**config.mk**
```make
export PLATFORM = ihp-sg13g2
export DESIGN_NAME = water_level_display
export DESIGN_NICKNAME = d
export VERILOG_FILES = /design/src/rtl/water_level_display.sv
export SDC_FILE = /design/constraint.sdc
export NUM_CORES = 1
export LEC_CHECK = 0
export BUFFER_PORTS_ARGS = -buffer_cell sg13g2_buf_2
export CAP_MARGIN = 20
export CORE_MARGIN = 18
export CORE_UTILIZATION = 40
export DETAILED_ROUTE_END_ITERATION = 7
export PLACE_DENSITY = 0.71
export SYNTH_ARGS = -nofsm -noshare
export SYNTH_HDL_FRONTEND = slang
export SYNTH_SLANG_ARGS = --single-unit
```
**constraint.sdc**
```tcl
create_clock -name clock -period 1 [get_ports clock]
set_input_delay 0.15 -clock clock [delete_from_list [all_inputs] [get_ports clock]]
set_output_delay 0.15 -clock clock [all_outputs]
set_load 0.01 [all_outputs]
```
**src/rtl/water_level_display.sv**
```systemverilog
// Display-side decoder for the 2-bit water level code: glitch filter, 7-segment drive,
// one-hot level lines, and a blinking digit with a steady alarm while the level is Critical.
module water_level_display #(
    parameter int unsigned STABLE_CYCLES = 4,
    parameter int unsigned BLINK_HALF    = 25000000
) (
    input  logic       clock,
    input  logic       reset,
    input  logic [1:0] encoded_water,
    output logic [6:0] segments,
    output logic [1:0] level,
    output logic [3:0] level_onehot,
    output logic       valid,
    output logic       changed,
    output logic       alarm
);

    localparam int unsigned RUN_W   = $clog2(STABLE_CYCLES) + 1;
    localparam int unsigned BLINK_W = $clog2(BLINK_HALF) + 1;

    localparam logic [6:0] SEG_BLANK = 7'b1111111;
    localparam logic [6:0] SEG_ZERO  = 7'b1000000;
    localparam logic [6:0] SEG_ONE   = 7'b1111001;
    localparam logic [6:0] SEG_TWO   = 7'b0100100;
    localparam logic [6:0] SEG_THREE = 7'b0110000;

    logic [1:0]         candidate;
    logic [RUN_W-1:0]   run;
    logic [BLINK_W-1:0] blink_cnt;
    logic               blink_phase;

    logic [RUN_W-1:0]   next_run;
    logic               accept;
    logic               critical;
    logic [BLINK_W-1:0] blink_cnt_next;
    logic               blink_phase_next;

    // Run-length filter and blink timer next-state
    always_comb begin
        next_run         = RUN_W'(1);
        accept           = 1'b0;
        blink_cnt_next   = '0;
        blink_phase_next = 1'b0;
        critical         = valid && (level == 2'b00);

        if (encoded_water == candidate) begin
            if (run >= RUN_W'(STABLE_CYCLES)) begin
                next_run = RUN_W'(STABLE_CYCLES);
            end else begin
                next_run = run + RUN_W'(1);
            end
        end

        accept = (next_run >= RUN_W'(STABLE_CYCLES)) && (!valid || (encoded_water != level));

        // Accept reloads the blink so a fresh Critical always starts with a full lit phase
        if (!accept && critical) begin
            if (blink_cnt == BLINK_W'(BLINK_HALF - 1)) begin
                blink_cnt_next   = '0;
                blink_phase_next = !blink_phase;
            end else begin
                blink_cnt_next   = blink_cnt + BLINK_W'(1);
                blink_phase_next = blink_phase;
            end
        end
    end

    always_ff @(posedge clock or posedge reset) begin
        if (reset) begin
            candidate   <= 2'b00;
            run         <= '0;
            level       <= 2'b00;
            valid       <= 1'b0;
            changed     <= 1'b0;
            blink_cnt   <= '0;
            blink_phase <= 1'b0;
        end else begin
            candidate   <= encoded_water;
            run         <= next_run;
            changed     <= accept;
            blink_cnt   <= blink_cnt_next;
            blink_phase <= blink_phase_next;
            if (accept) begin
                level <= encoded_water;
                valid <= 1'b1;
            end
        end
    end

    // Display decode from registered state
    always_comb begin
        segments     = SEG_BLANK;
        alarm        = valid && (level == 2'b00);
        level_onehot = valid ? (4'b0001 << level) : 4'b0000;
        if (valid) begin
            case (level)
                2'b00:   segments = blink_phase ? SEG_BLANK : SEG_ZERO;
                2'b01:   segments = SEG_ONE;
                2'b10:   segments = SEG_TWO;
                default: segments = SEG_THREE;
            endcase
        end
    end

endmodule
```
**ihp-sg13g2_excerpts/config.mk**
```make
# Excerpt of ihp-sg13g2/config.mk
# A value set with ?= is a default, which the design's own settings replace.
export DONT_USE_CELLS += \
sg13g2_lgcp_1 \
sg13g2_sighold \
sg13g2_slgcp_1 \
sg13g2_dfrbp_2
export IO_PLACER_V ?= Metal2
export IO_PLACER_H ?= Metal3
export CORE_MARGIN ?= 17.5
export PLACE_DENSITY ?= 0.65
export MIN_ROUTING_LAYER    ?= Metal2
export MAX_ROUTING_LAYER    ?= Metal5
```
**ihp-sg13g2_excerpts/tech.lef**
```lef
# Excerpt of ihp-sg13g2/lef/sg13g2_tech.lef
LAYER Metal2
  TYPE ROUTING ;
  DIRECTION VERTICAL ;
  PITCH 0.48 ;
  WIDTH 0.20 ;
END Metal2
LAYER Metal3
  TYPE ROUTING ;
  DIRECTION HORIZONTAL ;
  PITCH 0.42 ;
  WIDTH 0.20 ;
END Metal3
LAYER Metal4
  TYPE ROUTING ;
  DIRECTION VERTICAL ;
  PITCH 0.48 ;
  WIDTH 0.20 ;
END Metal4
LAYER Metal5
  TYPE ROUTING ;
  DIRECTION HORIZONTAL ;
  PITCH 0.42 ;
  WIDTH 0.20 ;
END Metal5
# Excerpt of ihp-sg13g2/lef/sg13g2_stdcell.lef
SITE CoreSite
  CLASS CORE ;
  SIZE 0.48 BY 3.78 ;
END CoreSite
```
**ihp-sg13g2_excerpts/setRC.tcl**
```tcl
# Excerpt of ihp-sg13g2/setRC.tcl
# kohm/um and pF/um, for estimates until the routed wires are extracted.
set_layer_rc -layer Metal2 -resistance 2.53519E-03 -capacitance 1.69121E-04
set_layer_rc -layer Metal3 -resistance 1.54329E-03 -capacitance 1.82832E-04
set_layer_rc -layer Metal4 -resistance 6.31424E-04 -capacitance 1.66454E-04
set_layer_rc -layer Metal5 -resistance 6.84051E-04 -capacitance 8.57431E-05
set_wire_rc -signal -resistance 2.07259E-03 -capacitance 1.73072E-04
set_wire_rc -clock -resistance 2.48603E-03 -capacitance 1.44812E-04
```
**ihp-sg13g2_excerpts/cells.lib**
```liberty
/* Parts of the Liberty data used for synthesis and timing (excerpt, values as in the source).
   Cells: for some kinds of gate, the type with the most total area after synthesis of the first
   run. It also covers part of the worst setup path after layout of the first run. Some of that
   path's arcs have their delay table, with only the index points near the path's slews and loads.
   Other cells, attributes and tables are omitted. */
/* ihp-sg13g2/lib/sg13g2_stdcell_typ_1p20V_25C.lib */
library (sg13g2_stdcell_typ_1p20V_25C) {
  delay_model : table_lookup;
  capacitive_load_unit (1,pf);
  leakage_power_unit : "1pW";
  time_unit : "1ns";
  voltage_unit : "1V";
  nom_temperature : 25;
  nom_voltage : 1.2;
  operating_conditions (sg13g2_stdcell_typ_1p20V_25C) {
    process : 1;
    temperature : 25;
    voltage : 1.2;
  }
  lu_table_template (TIMING_DELAY_7x7ds1) {
    variable_1 : input_net_transition;
    variable_2 : total_output_net_capacitance;
  }
  cell (sg13g2_and4_1) {
    area : 14.5152;
    pin (X) {
      direction : "output";
      function : "(A*B*C*D)";
      max_capacitance : 0.3;
      timing () {
        related_pin : "A";
        timing_sense : positive_unate;
        timing_type : combinational;
        cell_rise (TIMING_DELAY_7x7ds1) {
          index_1 ("0.0186, 0.0966");
          index_2 ("0.001, 0.0234");
          values ( \
            "0.113783, 0.19665", \
            "0.14386, 0.227413" \
          );
        }
      }
    }
    pin (A) {
      direction : "input";
      capacitance : 0.00236977;
    }
    pin (B) {
      direction : "input";
      capacitance : 0.00249579;
    }
    pin (C) {
      direction : "input";
      capacitance : 0.00249119;
    }
    pin (D) {
      direction : "input";
      capacitance : 0.00249915;
    }
  }
  cell (sg13g2_buf_4) {
    area : 14.5152;
    pin (X) {
      direction : "output";
      function : "A";
      max_capacitance : 1.2;
      timing () {
        related_pin : "A";
        timing_sense : positive_unate;
        timing_type : combinational;
        cell_fall (TIMING_DELAY_7x7ds1) {
          index_1 ("0.0966, 0.174");
          index_2 ("0.001, 0.0936");
          values ( \
            "0.0998451, 0.165055", \
            "0.124525, 0.191821" \
          );
        }
      }
    }
    pin (A) {
      direction : "input";
      capacitance : 0.00370215;
    }
  }
  cell (sg13g2_dfrbpq_1) {
    area : 48.9888;
    cell_leakage_power : 510.516;
    pin (Q) {
      direction : "output";
      function : "IQ";
      max_capacitance : 0.3;
    }
    pin (CLK) {
      direction : "input";
      capacitance : 0.00276968;
    }
    pin (D) {
      direction : "input";
      capacitance : 0.00141962;
    }
    pin (RESET_B) {
      direction : "input";
      capacitance : 0.00508666;
    }
    ff (IQ,IQN) {
      clear : "RESET_B'";
      clocked_on : "CLK";
      next_state : "D";
    }
  }
  cell (sg13g2_nand3_1) {
    area : 9.072;
    cell_leakage_power : 87.1848;
    pin (Y) {
      direction : "output";
      function : "!(A*B*C)";
      max_capacitance : 0.3;
    }
    pin (A) {
      direction : "input";
      capacitance : 0.00287977;
    }
    pin (B) {
      direction : "input";
      capacitance : 0.00300949;
    }
    pin (C) {
      direction : "input";
      capacitance : 0.00297917;
    }
  }
  cell (sg13g2_nand4_1) {
    area : 10.8864;
    pin (Y) {
      direction : "output";
      function : "!(A*B*C*D)";
      max_capacitance : 0.3;
      timing () {
        related_pin : "D";
        timing_sense : negative_unate;
        timing_type : combinational;
        cell_fall (TIMING_DELAY_7x7ds1) {
          index_1 ("0.0186, 0.0966");
          index_2 ("0.001, 0.0234");
          values ( \
            "0.0829563, 0.26089", \
            "0.108794, 0.289985" \
          );
        }
      }
    }
    pin (A) {
      direction : "input";
      capacitance : 0.00287103;
    }
    pin (B) {
      direction : "input";
      capacitance : 0.00301034;
    }
    pin (C) {
      direction : "input";
      capacitance : 0.00302907;
    }
    pin (D) {
      direction : "input";
      capacitance : 0.00299934;
    }
  }
  cell (sg13g2_nor2_1) {
    area : 7.2576;
    cell_leakage_power : 82.9235;
    pin (Y) {
      direction : "output";
      function : "!(A+B)";
      max_capacitance : 0.3;
    }
    pin (A) {
      direction : "input";
      capacitance : 0.00304068;
    }
    pin (B) {
      direction : "input";
      capacitance : 0.00291906;
    }
  }
  cell (sg13g2_nor2_2) {
    area : 10.8864;
    pin (Y) {
      direction : "output";
      function : "!(A+B)";
      max_capacitance : 0.3;
      timing () {
        related_pin : "A";
        timing_sense : negative_unate;
        timing_type : combinational;
        cell_rise (TIMING_DELAY_7x7ds1) {
          index_1 ("0.0186, 0.0966, 0.174");
          index_2 ("0.001, 0.0234, 0.039");
          values ( \
            "0.0393946, 0.106203, 0.15156", \
            "0.0627281, 0.136898, 0.183051", \
            "0.0745904, 0.16073, 0.209575" \
          );
        }
      }
    }
    pin (A) {
      direction : "input";
      capacitance : 0.00580332;
    }
    pin (B) {
      direction : "input";
      capacitance : 0.00560432;
    }
  }
  cell (sg13g2_xor2_1) {
    area : 14.5152;
    cell_leakage_power : 184.817;
    pin (X) {
      direction : "output";
      function : "(A^B)";
      max_capacitance : 0.3;
    }
    pin (A) {
      direction : "input";
      capacitance : 0.00574527;
    }
    pin (B) {
      direction : "input";
      capacitance : 0.00513561;
    }
  }
}
```
# Word level (Yosys, flattened, before mapping)
# Index checks and enable logic that the tools add are counted.
# classes
add_sub_neg	2
magnitude_cmp	2
n_eq_ne	6
shift	1
mux	10
n_reduce_logical	8
# op_table
operator	n
$mux 26	2
$add 26x1->26 const B	1
$eq 26x25->1 const B	1
$pmux 7 s3	1
$mux 7	1
$ge 3x3->1 const B	2
$mux 3	2
$mux 6	1
$mux 4	1
$shl 1x2->4 const A	1
$add 3x1->3 const B	1
$logic_and 1x1->1	3
$logic_not 1->1	3
$eq 2x1->1 const B	1
$eq 2x2->1	1
$eq 2x2->1 const B	1
$logic_not 2->1	1
$mux 1	2
$ne 2x1->1 const B	1
$ne 2x2->1	1
$logic_or 1x1->1	1
# word_totals
ff_bits	36
input_bits	4

# Longest topological paths before layout
# Gate-level depths: netlist of the first run.
# logic_depth
ltp_word	8
ltp_mapped	7

# Worst setup path after synthesis of the first run
# No wires, ideal clock.
# synth_path
path_type	register to register
from	reg blink_cnt[0]
to	reg blink_cnt[22]
setup_ns	0.120
arrival_time_ns	0.996
t_required_ns	0.880
path_slack_ns	-0.116
stages_incl_launch_ff	7
n_path_buf	1
period_less_slack_ns	1.116
path_cell_list	dfrbpq_1 > nand4_1 > buf_4 > nor3_2 > nand4_1 > xor2_1 > nor2_2
# synth_via
elab_chain_cells	3
# synth_lines
element	line_no	rtl
from (decl)	29	logic [BLINK_W-1:0] blink_cnt;
from (signal assigned)	81	blink_cnt <= blink_cnt_next;
$add 26x1->26 or $eq 26x25->1 (tied branches)	62, 58	
$mux 26 (*)	58	if (blink_cnt == BLINK_W'(BLINK_HALF - 1)) begin
$mux 26 (*)	57	if (!accept && critical) begin
named net blink_cnt_next[22]	35	logic [BLINK_W-1:0] blink_cnt_next;
# The timed path passes the listed nets; every way through them passes the cells marked *.
# A chain may end at the register's enable or synchronous reset.

# Worst setup path after layout of the first run
# layout_path
from	reg blink_cnt[0]
to	reg blink_cnt[10]
# Same word-level chain as after synthesis.

# Use of the excerpt's cells after synthesis of the first run
# synth_cell_usage
cell_type	n	area_um2
dfrbpq_1	36	1763.6
xor2_1	18	261.3
nor2_1	32	232.2
nand3_1	13	117.9
nand4_1	10	108.9
nor2_2	4	43.5
and4_1	2	29.0
buf_4	1	14.5
other types (19)	64	685.8
all cells	180	3256.8

# Slew, load and delay along the final worst setup path of the first run
# With extracted wires. A load is pins plus wire; the timer also models wire resistance, so a delay can differ from the table's value at that load.
# layout_path_start
path_type	register to register
launch_clock_arrival_ns	0.2257
# layout_path_arcs
cell_type	pins	edge_in_out	wire_delay_in_ns	input_slew_ns	load_pF	arc_delay_ns	t_out_ns
dfrbpq_2	CLK->Q	rise->rise	0.0000	0.0428	0.0073	0.1890	0.4146
nand4_1	D->Y	rise->fall	0.0001	0.0301	0.0058	0.1251	0.5398
buf_4	A->X	fall->fall	0.0000	0.1002	0.0275	0.1196	0.6595
buf_1	A->X	fall->fall	0.0002	0.0367	0.0100	0.0826	0.7423
buf_8	A->X	fall->fall	0.0001	0.0400	0.0203	0.0800	0.8224
nor2_2	A->Y	fall->rise	0.0002	0.0236	0.0141	0.0801	0.9028
buf_1	A->X	rise->rise	0.0002	0.0763	0.0043	0.0840	0.9870
and4_1	A->X	rise->rise	0.0000	0.0292	0.0072	0.1408	1.1278
xnor2_1	B->Y	rise->rise	0.0001	0.0536	0.0040	0.0916	1.2195
nor2_1	B->Y	rise->fall	0.0000	0.0673	0.0019	0.0380	1.2575
# layout_capture
arrival_time_ns	1.2575
t_required_ns	1.1194
path_slack_ns	-0.1381

==> run_results.csv, run 1 <==
group,metric,value,unit
cts,cts_root_buf,"buf_4",
worst_setup_path,slowest_delay,0.19,ns
sta,finalHoldViolCount,0,
sta,max_freq,0.8787,GHz
cts,cts_max_level,3,
placed_design,postPlaceCellArea,0.003877,mm2
yosys,yosysWarnings,1,
worst_hold_path,hp-class,"input pin to flip-flop",
sta,drv_fanout,0,
die,dieArea,0.01594,mm2
sta,finClkSkew,0.006694,ns
layout,final_cells,281,
global_route,grt.total_usage,5.150,%
drt,wl_metal4,83,um
cts,cts.clk_slew.worst_paths,0.04,ns
layout,regArea,0.001780,mm2
worst_setup_path,slowest_stage,"dfrbpq_2",
yosys,syn_inst,180,
worst_setup_path,cp-start-kind,"flip-flop",
die,taps,0,
worst_hold_path,worstHoldStart,"encoded_water[1]",
status,run_status,"finished, violations left",
die,die_height,126.2,um
status,failed_checks,"setup timing",
global_route,antenna_found_initial,0,
worst_setup_path,end_kind,"flip-flop",
global_route,grt_start_max_net_pins,9,
drt,drc,0,
placed_design,dp_cells,244,
layout,n_fill_cell,413,
yosys,yosys.area.top_type,"dfrbpq_1",
sta,finalSetupTns,-1.705,ns
drt,vias_per_cell,5.477,
sta,drv_slew,0,
die,start_util,41.73,%
yosys,postSynthAreaPerCell,18.09,um2
drt,vias,1539,
layout,multi_input_area,0.001444,mm2
sta,worst_pin_slew,0.2016,ns
drt,dr.pass1.iters,4,
layout,fin_nets,280,
die,rows,23,
yosys,synthTopCellsByArea,"dfrbpq_1 (54%), xor2_1 (8.0%), nor2_1 (7.1%)",
layout,drive_above_1_share,31.67,%
yosys,ys_seq_area_share,54.15,%
cts,insertion_delay,0.23,ns
global_route,grt_pass1_vias,1565,
global_route,grt_pass1_wl,8964,um
cts,numCtsBuffers,9,
worst_setup_path,critPathBufInv,4,
sta,post-route-period-util,113.8,%
worst_setup_path,cp_max_fo,4,
yosys,synth_area,0.003257,mm2
cts,clock-sinks,36,
drt,drt-metal2-wl,3476,um
drt,routed_wl,5782,um
worst_setup_path,cp-startpoint,"blink_cnt[0]",
yosys,ys_top_cells_by_count,"dfrbpq_1 (36), nor2_1 (32), xor2_1 (18)",
placed_design,place.gp.congestion,0.4355,
pwr,power_per_cell_area,938.8,mW/mm2
worst_setup_path,required,1.12,ns
sta,fin_hold_ws,0.03909,ns
layout,final_area,0.004338,mm2
yosys,synth_top_flop_cell,"dfrbpq_1",
drt,wl_per_cell,20.58,um
drt,ant_nets,0,
sta,fin_crit,1.138,ns
yosys,synth_nets,184,
global_route,gr-total-overflow,0,
sta,setup_slack,-0.1381,ns
yosys,synth_top_area_share,54.15,%
placed_design,io_buffers,19,
run,maxCapViolations,0,
cts,clockBufferDepth,2,
pwr,p_leak,244.8,nW
yosys,netlist-cell-type-count,27,
sta,setup_viol,23,
cts,cts_tree,"built",
worst_setup_path,crit_type,"flip-flop to flip-flop",
worst_setup_path,arrival,1.26,ns
worst_setup_path,r2r-start,"blink_cnt[0]",
drt,highest_layer,"Metal4",
yosys,yosysMostFrequentCell,"dfrbpq_1",
worst_setup_path,crit_path_cell_trace,"nand4_1 -> buf_4 -> buf_1 -> buf_8 -> nor2_2 -> buf_1 -> and4_1 -> xnor2_1 -> nor2_1",
drt,routed-wl-metal3,2221,um
layout,insertedDiodeCount,0,
die,ios,20,
die,core_area,0.007804,mm2
die,die_w,126.2,um
placed_design,hpwl,3896,um
sta,rsz0062_at_grt,"yes",
yosys,ys_ff_latch,36,
worst_setup_path,crit_family,"simple AND/OR/NAND/NOR gates",
placed_design,dpl_worst_slack,-0.1127,ns
layout,syn_to_final_growth,33.20,%
pwr,ir_worst_vdd,0.01013,V
sta,max_slew_margin,91.96,%
worst_setup_path,path_common_cell,"buf_1",
drt,drt_first_iter_violations,66,
[path summary, 6_finish.rpt]
kind | to | cells past startpoint | slack, ns
max | blink_cnt[10] | 9 | -0.14
min | candidate[1] | 1 | 0.04
max reg2reg | blink_cnt[10] | 9 | -0.14
min reg2reg | run[1] | 1 | 0.29
max in group asynchronous | blink_cnt[12] | 3 | 0.47
min in group asynchronous | blink_cnt[21] | 2 | 0.29
[through the flow]
stage               utilization [%]  total power, W
floorplan                         -        0.002690
global placement              49.69        0.003104
detailed placement            49.69        0.003115
CTS                           52.94        0.003904
global route                  55.59        0.004281
finish                        55.59        0.004073
[worst reg2reg max path, stage by stage, from the launching register on]
cell and delay, ns:
dfrbpq_2 0.19, nand4_1 0.13, buf_4 0.12, buf_1 0.08
buf_8 0.08, nor2_2 0.08, buf_1 0.08, and4_1 0.14
xnor2_1 0.09, nor2_1 0.04
[flip-flops by register name (all words and copies together), names as in the netlist]
signal       flops
blink_cnt       26
blink_phase      1
candidate        2
changed          1
level            2
run              3
valid            1
[cells by family after synthesis]
logic type / Yosys count / share of synthesized area (%)
and+or+nand+nor: 90 / 25.18
DFF: 36 / 54.15
xor gates and xnor gates: 31 / 13.82
buffers and inverters: 15 / 4.123
AOI/OAI and AO/OA: 7 / 2.173
muxes: 1 / 0.5571
[layout by cell type, fill, tap and decap left out, types with 10 or more instances in the layout]
cell type and instances:
buf_4 12, nor2_2 16, nand3_1 13, dfrbpq_1 27, xor2_1 18, inv_1 10
buf_1 53, nand4_1 10, nor2_1 20, buf_2 29, xnor2_1 13
[layout make-up]
type                       count  area share, %
sequential                    36          41.03
clock inverter                 4         0.5019
multi-input combinational    129          33.29
timing repair buffer          91          20.33
clock buffer                  12          3.513
inverter                       9          1.338
[routing by layer]
metal / vias to the layer above / global-route usage (%)
Metal1: 825 / -
Metal2: 698 / 14.56
Metal3: 16 / 7.027
Metal4: 0 / 0
Metal5: - / 0
[repair_timing]
item	CTS	global route
gates cloned	0	0
endpoints found under the setup margin	25	35
hold buffers	0	0
gates resized for setup	15	16
pin swaps	16	15
setup buffers	2	19
[power by group]
group	switching (W)	total, W	internal (W)
clock	0.000355	0.000731	0.000375
sequential	0.0000540	0.00213	0.00208
combinational	0.000589	0.00121	0.000620
Power figures use the tool's default switching activity.
==> inputs of run 2 (changes only) <==
--- a/config.mk
+++ b/config.mk
@@ -14,3 +14,4 @@
 export SYNTH_ARGS = -nofsm -noshare
 export SYNTH_HDL_FRONTEND = slang
 export SYNTH_SLANG_ARGS = --single-unit
+export TNS_END_PERCENT = 5
==> constraint.sdc (replaced) <==
create_clock -name clock -period 1 [get_ports clock]
set_input_delay 0.05 -clock clock [delete_from_list [all_inputs] [get_ports clock]]
set_output_delay 0.05 -clock clock [all_outputs]
set_load 0.01 [all_outputs]
==> run_results.csv, run 2 (synthesis gave the netlist of run 1 again) <==
group,metric,value,unit
die,die_height,126.2,um
global_route,grt.total_usage,5.156,%
worst_setup_path,r2r_slack,-0.08,ns
cts,clockBufferDepth,2,
sta,worst_pin_slew,0.2328,ns
drt,routed_wl,5383,um
worst_setup_path,end_kind,"flip-flop",
sta,setup_viol,18,
layout,insertedDiodeCount,0,
global_route,grt_pass1_wl,8913,um
cts,cts.clk_slew.worst_paths,0.04,ns
sta,rsz0062_at_grt,"yes",
status,failed_checks,"setup timing",
pwr,power_per_cell_area,938.7,mW/mm2
drt,highest_layer,"Metal5",
worst_setup_path,crit_path_cell_trace,"nand4_1 -> buf_2 -> nor3_2 -> buf_8 -> nand4_1 -> xor2_1 -> nor2_2",
pwr,p_leak,254.5,nW
drt,dr.pass1.iters,4,
placed_design,place.gp.congestion,0.5531,
die,taps,0,
worst_setup_path,critPathBufInv,2,
sta,fin_hold_ws,0.01742,ns
placed_design,io_buffers,19,
status,run_status,"finished, violations left",
worst_hold_path,hp-class,"input pin to flip-flop",
cts,cts_root_buf,"buf_4",
worst_setup_path,arrival,1.18,ns
worst_setup_path,slowest_delay,0.19,ns
global_route,grt_pass1_vias,1499,
layout,syn_to_final_growth,25.35,%
die,ios,20,
drt,routed-wl-metal3,2212,um
die,die_w,126.2,um
global_route,antenna_found_initial,0,
worst_setup_path,required,1.11,ns
sta,fin_crit,1.075,ns
layout,fin_nets,258,
worst_setup_path,critPathCapture,"blink_cnt[17]",
sta,max_freq,0.9300,GHz
placed_design,postPlaceCellArea,0.003772,mm2
worst_setup_path,rr_endpoint,"blink_cnt[17]",
drt,vias,1381,
global_route,gr-total-overflow,0,
layout,final_area,0.004082,mm2
cts,clock-sinks,36,
worst_setup_path,cp-startpoint,"blink_cnt[8]",
run,maxCapViolations,0,
global_route,grt_start_max_net_pins,9,
layout,largest_reg_flops,26,
drt,drt_first_iter_violations,57,
sta,post-route-period-util,107.5,%
cts,numCtsBuffers,9,
worst_setup_path,cp_max_fo,8,
die,dieArea,0.01594,mm2
layout,reg_top3,"blink_cnt x26, run x3",
cts,cts_tree,"built",
drt,wl_metal4,61,um
worst_setup_path,crit_family,"simple AND/OR/NAND/NOR gates",
layout,top_register,"blink_cnt",
layout,final_common_cell,"buf_1",
layout,layout_common_cells,"buf_1 (37), nor2_1 (28), dfrbpq_1 (27), buf_2 (25), xor2_1 (18)",
die,core_area,0.007804,mm2
drt,vias_per_cell,5.353,
placed_design,hpwl,3925,um
drt,drc,0,
layout,utilization,52.31,%
worst_setup_path,path_common_cell,"nand4_1",
sta,finClkSkew,0.01403,ns
die,rows,23,
die,start_util,41.73,%
sta,setup_slack,-0.07528,ns
worst_setup_path,cp-start-kind,"flip-flop",
worst_setup_path,ff2ff_path_depth,7,
worst_setup_path,slowest_stage,"dfrbpq_2",
sta,max_slew_margin,90.71,%
worst_setup_path,crit_type,"flip-flop to flip-flop",
drt,wl_per_cell,20.86,um
worst_setup_path,r2r-start,"blink_cnt[8]",
pwr,ir_worst_vdd,0.01070,V
sta,finalHoldViolCount,0,
cts,insertion_delay,0.24,ns
worst_setup_path,path_depth,7,
drt,drt-metal2-wl,3089,um
layout,drive_above_1_share,26.36,%
sta,drv_fanout,0,
sta,drv_slew,0,
cts,cts_max_level,3,
drt,ant_nets,0,
-- run 2: changes by cell type in the layout (fill, tap and decap cells not counted), moves of 4 or more --
cell    before  now
buf_1       53   37
nor2_1      20   28
nor2_2      16    8
buf_2       29   25
-- run 2: power by group --
group	total, W	internal [W]	switching (W)
Clock	0.000717	0.000364	0.000353
Sequential	0.00212	0.00207	0.0000489
Combinational	0.000993	0.000497	0.000496
-- run 2: how the worst min path moves through the flow --
stage,from,end,slack [ns],depth (start not counted)
after global routing,encoded_water[0],level[0],0.009,3
after detailed placement,encoded_water[0],candidate[0],0.18,1
after global placement,encoded_water[1],candidate[1],0.18,1
after CTS,encoded_water[0],level[0],0.01,3
after floorplan,encoded_water[0],candidate[0],0.08,0
final,encoded_water[0],level[0],0.02,3
-- run 2: worst min-delay path, cell delays in order --
cell	delay [ns]
buf_2	0.08
nand2_1	0.04
o21ai_1	0.05
-- run 2: repair_timing --
| action | 4_1_cts | 5_1_grt |
|---|---|---|
| setup buffers | 0 | 0 |
| setup endpoints to repair | 27 | 31 |
| endpoints found under the hold margin | 2 | 0 |
| hold buffers | 2 | 0 |
| pin swaps | 11 | 12 |
| resized for setup | 9 | 13 |
-- run 2: area by class of cell --
type	count	area [um2]
clock buffers	11	145.2
inverters	9	50.80
clock inverters	4	21.77
repair buffers	69	669.5
flip-flops and latches	36	1780
multi-input cells	129	1415
fillers	435	3721
-- run 2: stage by stage --
step / setup WS, ns / instances / setup TNS, ns / power (W)
6_report: -0.07528 / 258 / -0.8246 / 0.003832
5_1_grt: -0.1612 / 258 / -2.473 / 0.004019
4_1_cts: -0.08197 / 258 / -0.8844 / 0.003791
3_5_place_dp: -0.09737 / 241 / -1.166 / 0.003060
3_3_place_gp: -0.08743 / 241 / -0.8733 / 0.003049
2_1_floorplan: -0.07701 / 180 / -0.8182 / 0.002670
-- run 2: per-layer routing --
| metal | vias up | track usage [%] |
|---|---|---|
| Metal3 | 17 | 7.658 |
| Metal5 | - | 0 |
| Metal2 | 578 | 13.75 |
| Metal1 | 784 | - |
| Metal4 | 2 | 0 |
==> inputs of run 3 (changes only) <==
--- a/config.mk
+++ b/config.mk
@@ -5,12 +5,13 @@
 export SDC_FILE = /design/constraint.sdc
 export NUM_CORES = 1
 export LEC_CHECK = 0
+export ABC_AREA = 1
 export BUFFER_PORTS_ARGS = -buffer_cell sg13g2_buf_2
 export CAP_MARGIN = 20
 export CORE_MARGIN = 18
 export CORE_UTILIZATION = 40
 export DETAILED_ROUTE_END_ITERATION = 7
-export PLACE_DENSITY = 0.71
+export PLACE_DENSITY = 0.72
 export SYNTH_ARGS = -nofsm -noshare
 export SYNTH_HDL_FRONTEND = slang
 export SYNTH_SLANG_ARGS = --single-unit
==> run_results.csv, run 3 <==
group,metric,value,unit
layout,largest_reg_flops,26,
layout,n_fill_cell,401,
die,core_area,0.007225,mm2
worst_hold_path,holdPathStages,4,
global_route,grt_busiest_layer,"Metal2",
drt,drt_first_iter_violations,70,
drt,dr.pass1.iters,4,
global_route,grt_pass1_vias,1678,
drt,drt-metal2-wl,3545,um
worst_setup_path,ff2ff_path_depth,14,
placed_design,io_buffers,19,
pwr,ir_worst_vdd,0.005505,V
global_route,grt_pass1_wl,9518,um
sta,fin_crit,1.595,ns
layout,fin_nets,314,
die,rows,22,
run,maxCapViolations,0,
drt,routed_wl,5872,um
sta,drv_slew,0,
layout,utilization,58.44,%
sta,finalHoldViolCount,0,
yosys,syn_inst,194,
yosys,ys_top_cells_by_count,"dfrbpq_1 (36), nor2_1 (33), inv_1 (32)",
drt,wl_metal4,217,um
cts,cts.clk_slew.worst_paths,0.04,ns
worst_setup_path,required,1.10,ns
yosys,synth_area,0.003050,mm2
layout,insertedDiodeCount,0,
sta,worst_pin_slew,0.2318,ns
drt,vias,1617,
layout,syn_to_final_growth,38.43,%
global_route,antenna_found_initial,0,
drt,routed-wl-metal3,2108,um
sta,max_slew_margin,90.75,%
layout,layout_common_cells,"buf_1 (73), dfrbpq_1 (32), inv_1 (30), buf_2 (30), nor2_1 (29)",
pwr,p_leak,208.0,nW
drt,vias_per_cell,5.183,
yosys,synth_top_area_share,57.82,%
sta,finClkSkew,0.005563,ns
status,failed_checks,"setup timing",
yosys,yosys.area.top_type,"dfrbpq_1",
sta,max_freq,0.6268,GHz
sta,setup_slack,-0.5954,ns
sta,rsz0062_at_grt,"yes",
drt,ant_nets,0,
pwr,power_per_cell_area,881.1,mW/mm2
cts,cts_max_level,3,
drt,wl_per_cell,18.82,um
sta,post-route-period-util,159.5,%
status,run_status,"finished, violations left",
placed_design,place.gp.congestion,0.4660,
yosys,postSynthAreaPerCell,15.72,um2
global_route,use_metal4,0.1834,%
layout,final_common_cell,"buf_1",
cts,cts_tree,"built",
yosys,netlist-cell-type-count,19,
global_route,gr-total-overflow,0,
layout,drive_above_1_share,26.60,%
cts,clockBufferDepth,2,
die,start_util,42.21,%
cts,numCtsBuffers,9,
global_route,grt.total_usage,5.507,%
worst_hold_path,hp-class,"input pin to flip-flop",
yosys,synth_nets,198,
worst_setup_path,cp-start-kind,"flip-flop",
global_route,grt_start_max_net_pins,9,
global_route,grtUsagemetal3,7.366,%
cts,cts_root_buf,"buf_4",
cts,clock-sinks,36,
die,die_height,123.3,um
placed_design,hpwl,4352,um
yosys,ys_ff_latch,36,
die,taps,0,
yosys,yosysMostFrequentCell,"dfrbpq_1",
yosys,yosysWarnings,1,
placed_design,dpl_worst_slack,-0.5667,ns
layout,top_register,"blink_cnt",
die,ios,20,
sta,setup_viol,25,
yosys,synth_top_flop_cell,"dfrbpq_1",
layout,reg_top3,"blink_cnt x26, run x3",
worst_setup_path,end_kind,"flip-flop",
yosys,synthTopCellsByArea,"dfrbpq_1 (58%), nor2_1 (7.9%), nor3_1 (6.2%)",
worst_setup_path,arrival,1.70,ns
yosys,ys_seq_area_share,57.82,%
sta,drv_fanout,0,
die,die_w,123.3,um
worst_setup_path,crit_type,"flip-flop to flip-flop",
drt,drc,0,
cts,insertion_delay,0.22,ns
worst_setup_path,cp_max_fo,3,
die,dieArea,0.01521,mm2
global_route,grt_use_metal2,15.59,%
==> run 3: cell types whose count changed after synthesis, moves of 6 or more <==
cell / previous run / this run
o21ai_1: 3 / 9
xnor2_1: 13 / 3
inv_1: 9 / 32
xor2_1: 18 / 0
nor3_1: 1 / 21
nand3_1: 13 / 2
nand2_1: 12 / 22
==> run 3: per-stage QoR <==
step	setup TNS [ns]	cells	power, W	instance area (um2)	hold slack [ns]
global placement	-6.279	294	0.002955	3839	0.1697
detailed placement	-7.767	294	0.002972	3839	0.1720
global route	-10.66	312	0.003894	4222	0.09167
CTS	-6.898	310	0.003719	4131	0.07417
floorplan	-6.967	194	0.002508	3050	0.08223
finish	-7.491	312	0.003720	4222	0.08802
==> run 3: report_power, final <==
group	switching [W]	internal, W
registers	0.0000436	0.00208
clock network	0.000327	0.000341
logic	0.000515	0.000410
total	0.000885	0.00283
==> run 3: final cells by class <==
class,count,area [um2],share of cell area [%]
clock buffers,9,130.6,3.094
clock inverters,4,21.77,0.5157
inverters,32,185.1,4.383
multi-input cells,123,1217,28.84
flip-flops and latches,36,1771,41.94
repair buffers,108,896.3,21.23
==> run 3: metal layers <==
layer	vias to the layer above	share of wire [%]
Metal1	881	-
Metal2	707	60
Metal3	29	36
Metal4	0	3.7
Metal5	-	0
==> run 3: critical path, stage by stage, from the launching register on <==
cell and delay, ns:
dfrbpq_1 0.18, inv_1 0.05, nor3_2 0.10, nand4_1 0.16, nor3_2 0.15, buf_2 0.11, and2_1 0.10, nand2_2 0.06
nor2_2 0.08, nand2_2 0.07, nor4_2 0.09, nand2_1 0.10, nor2b_1 0.11, nor2_1 0.05, nor2_1 0.05
==> run 3: path summary, 6_finish.rpt <==
check | startpoint | to | slack [ns]
worst max-delay path | blink_cnt[2] | blink_cnt[21] | -0.60
worst min-delay path | encoded_water[1] | level[1] | 0.09
worst max register to register | blink_cnt[2] | blink_cnt[21] | -0.60
worst min register to register | blink_cnt[21] | blink_cnt[21] | 0.31
max in group asynchronous | reset | blink_cnt[7] | 0.53
min in group asynchronous | reset | level[0] | 0.17
==> run 3: cells by family after synthesis <==
logic type | synth area share (%)
simple gates | 30.16
compound gates | 4.164
flops | 57.82
buf+inv | 6.425
xor+xnor | 1.428
==> run 3: repair_timing <==
item                                    CTS  global route
endpoints found under the setup margin   31            33
resized for setup                        25            18
hold buffers                              2             0
pin swaps                                 1             4
setup buffers                             1             2
hold endpoints to repair                  2             0
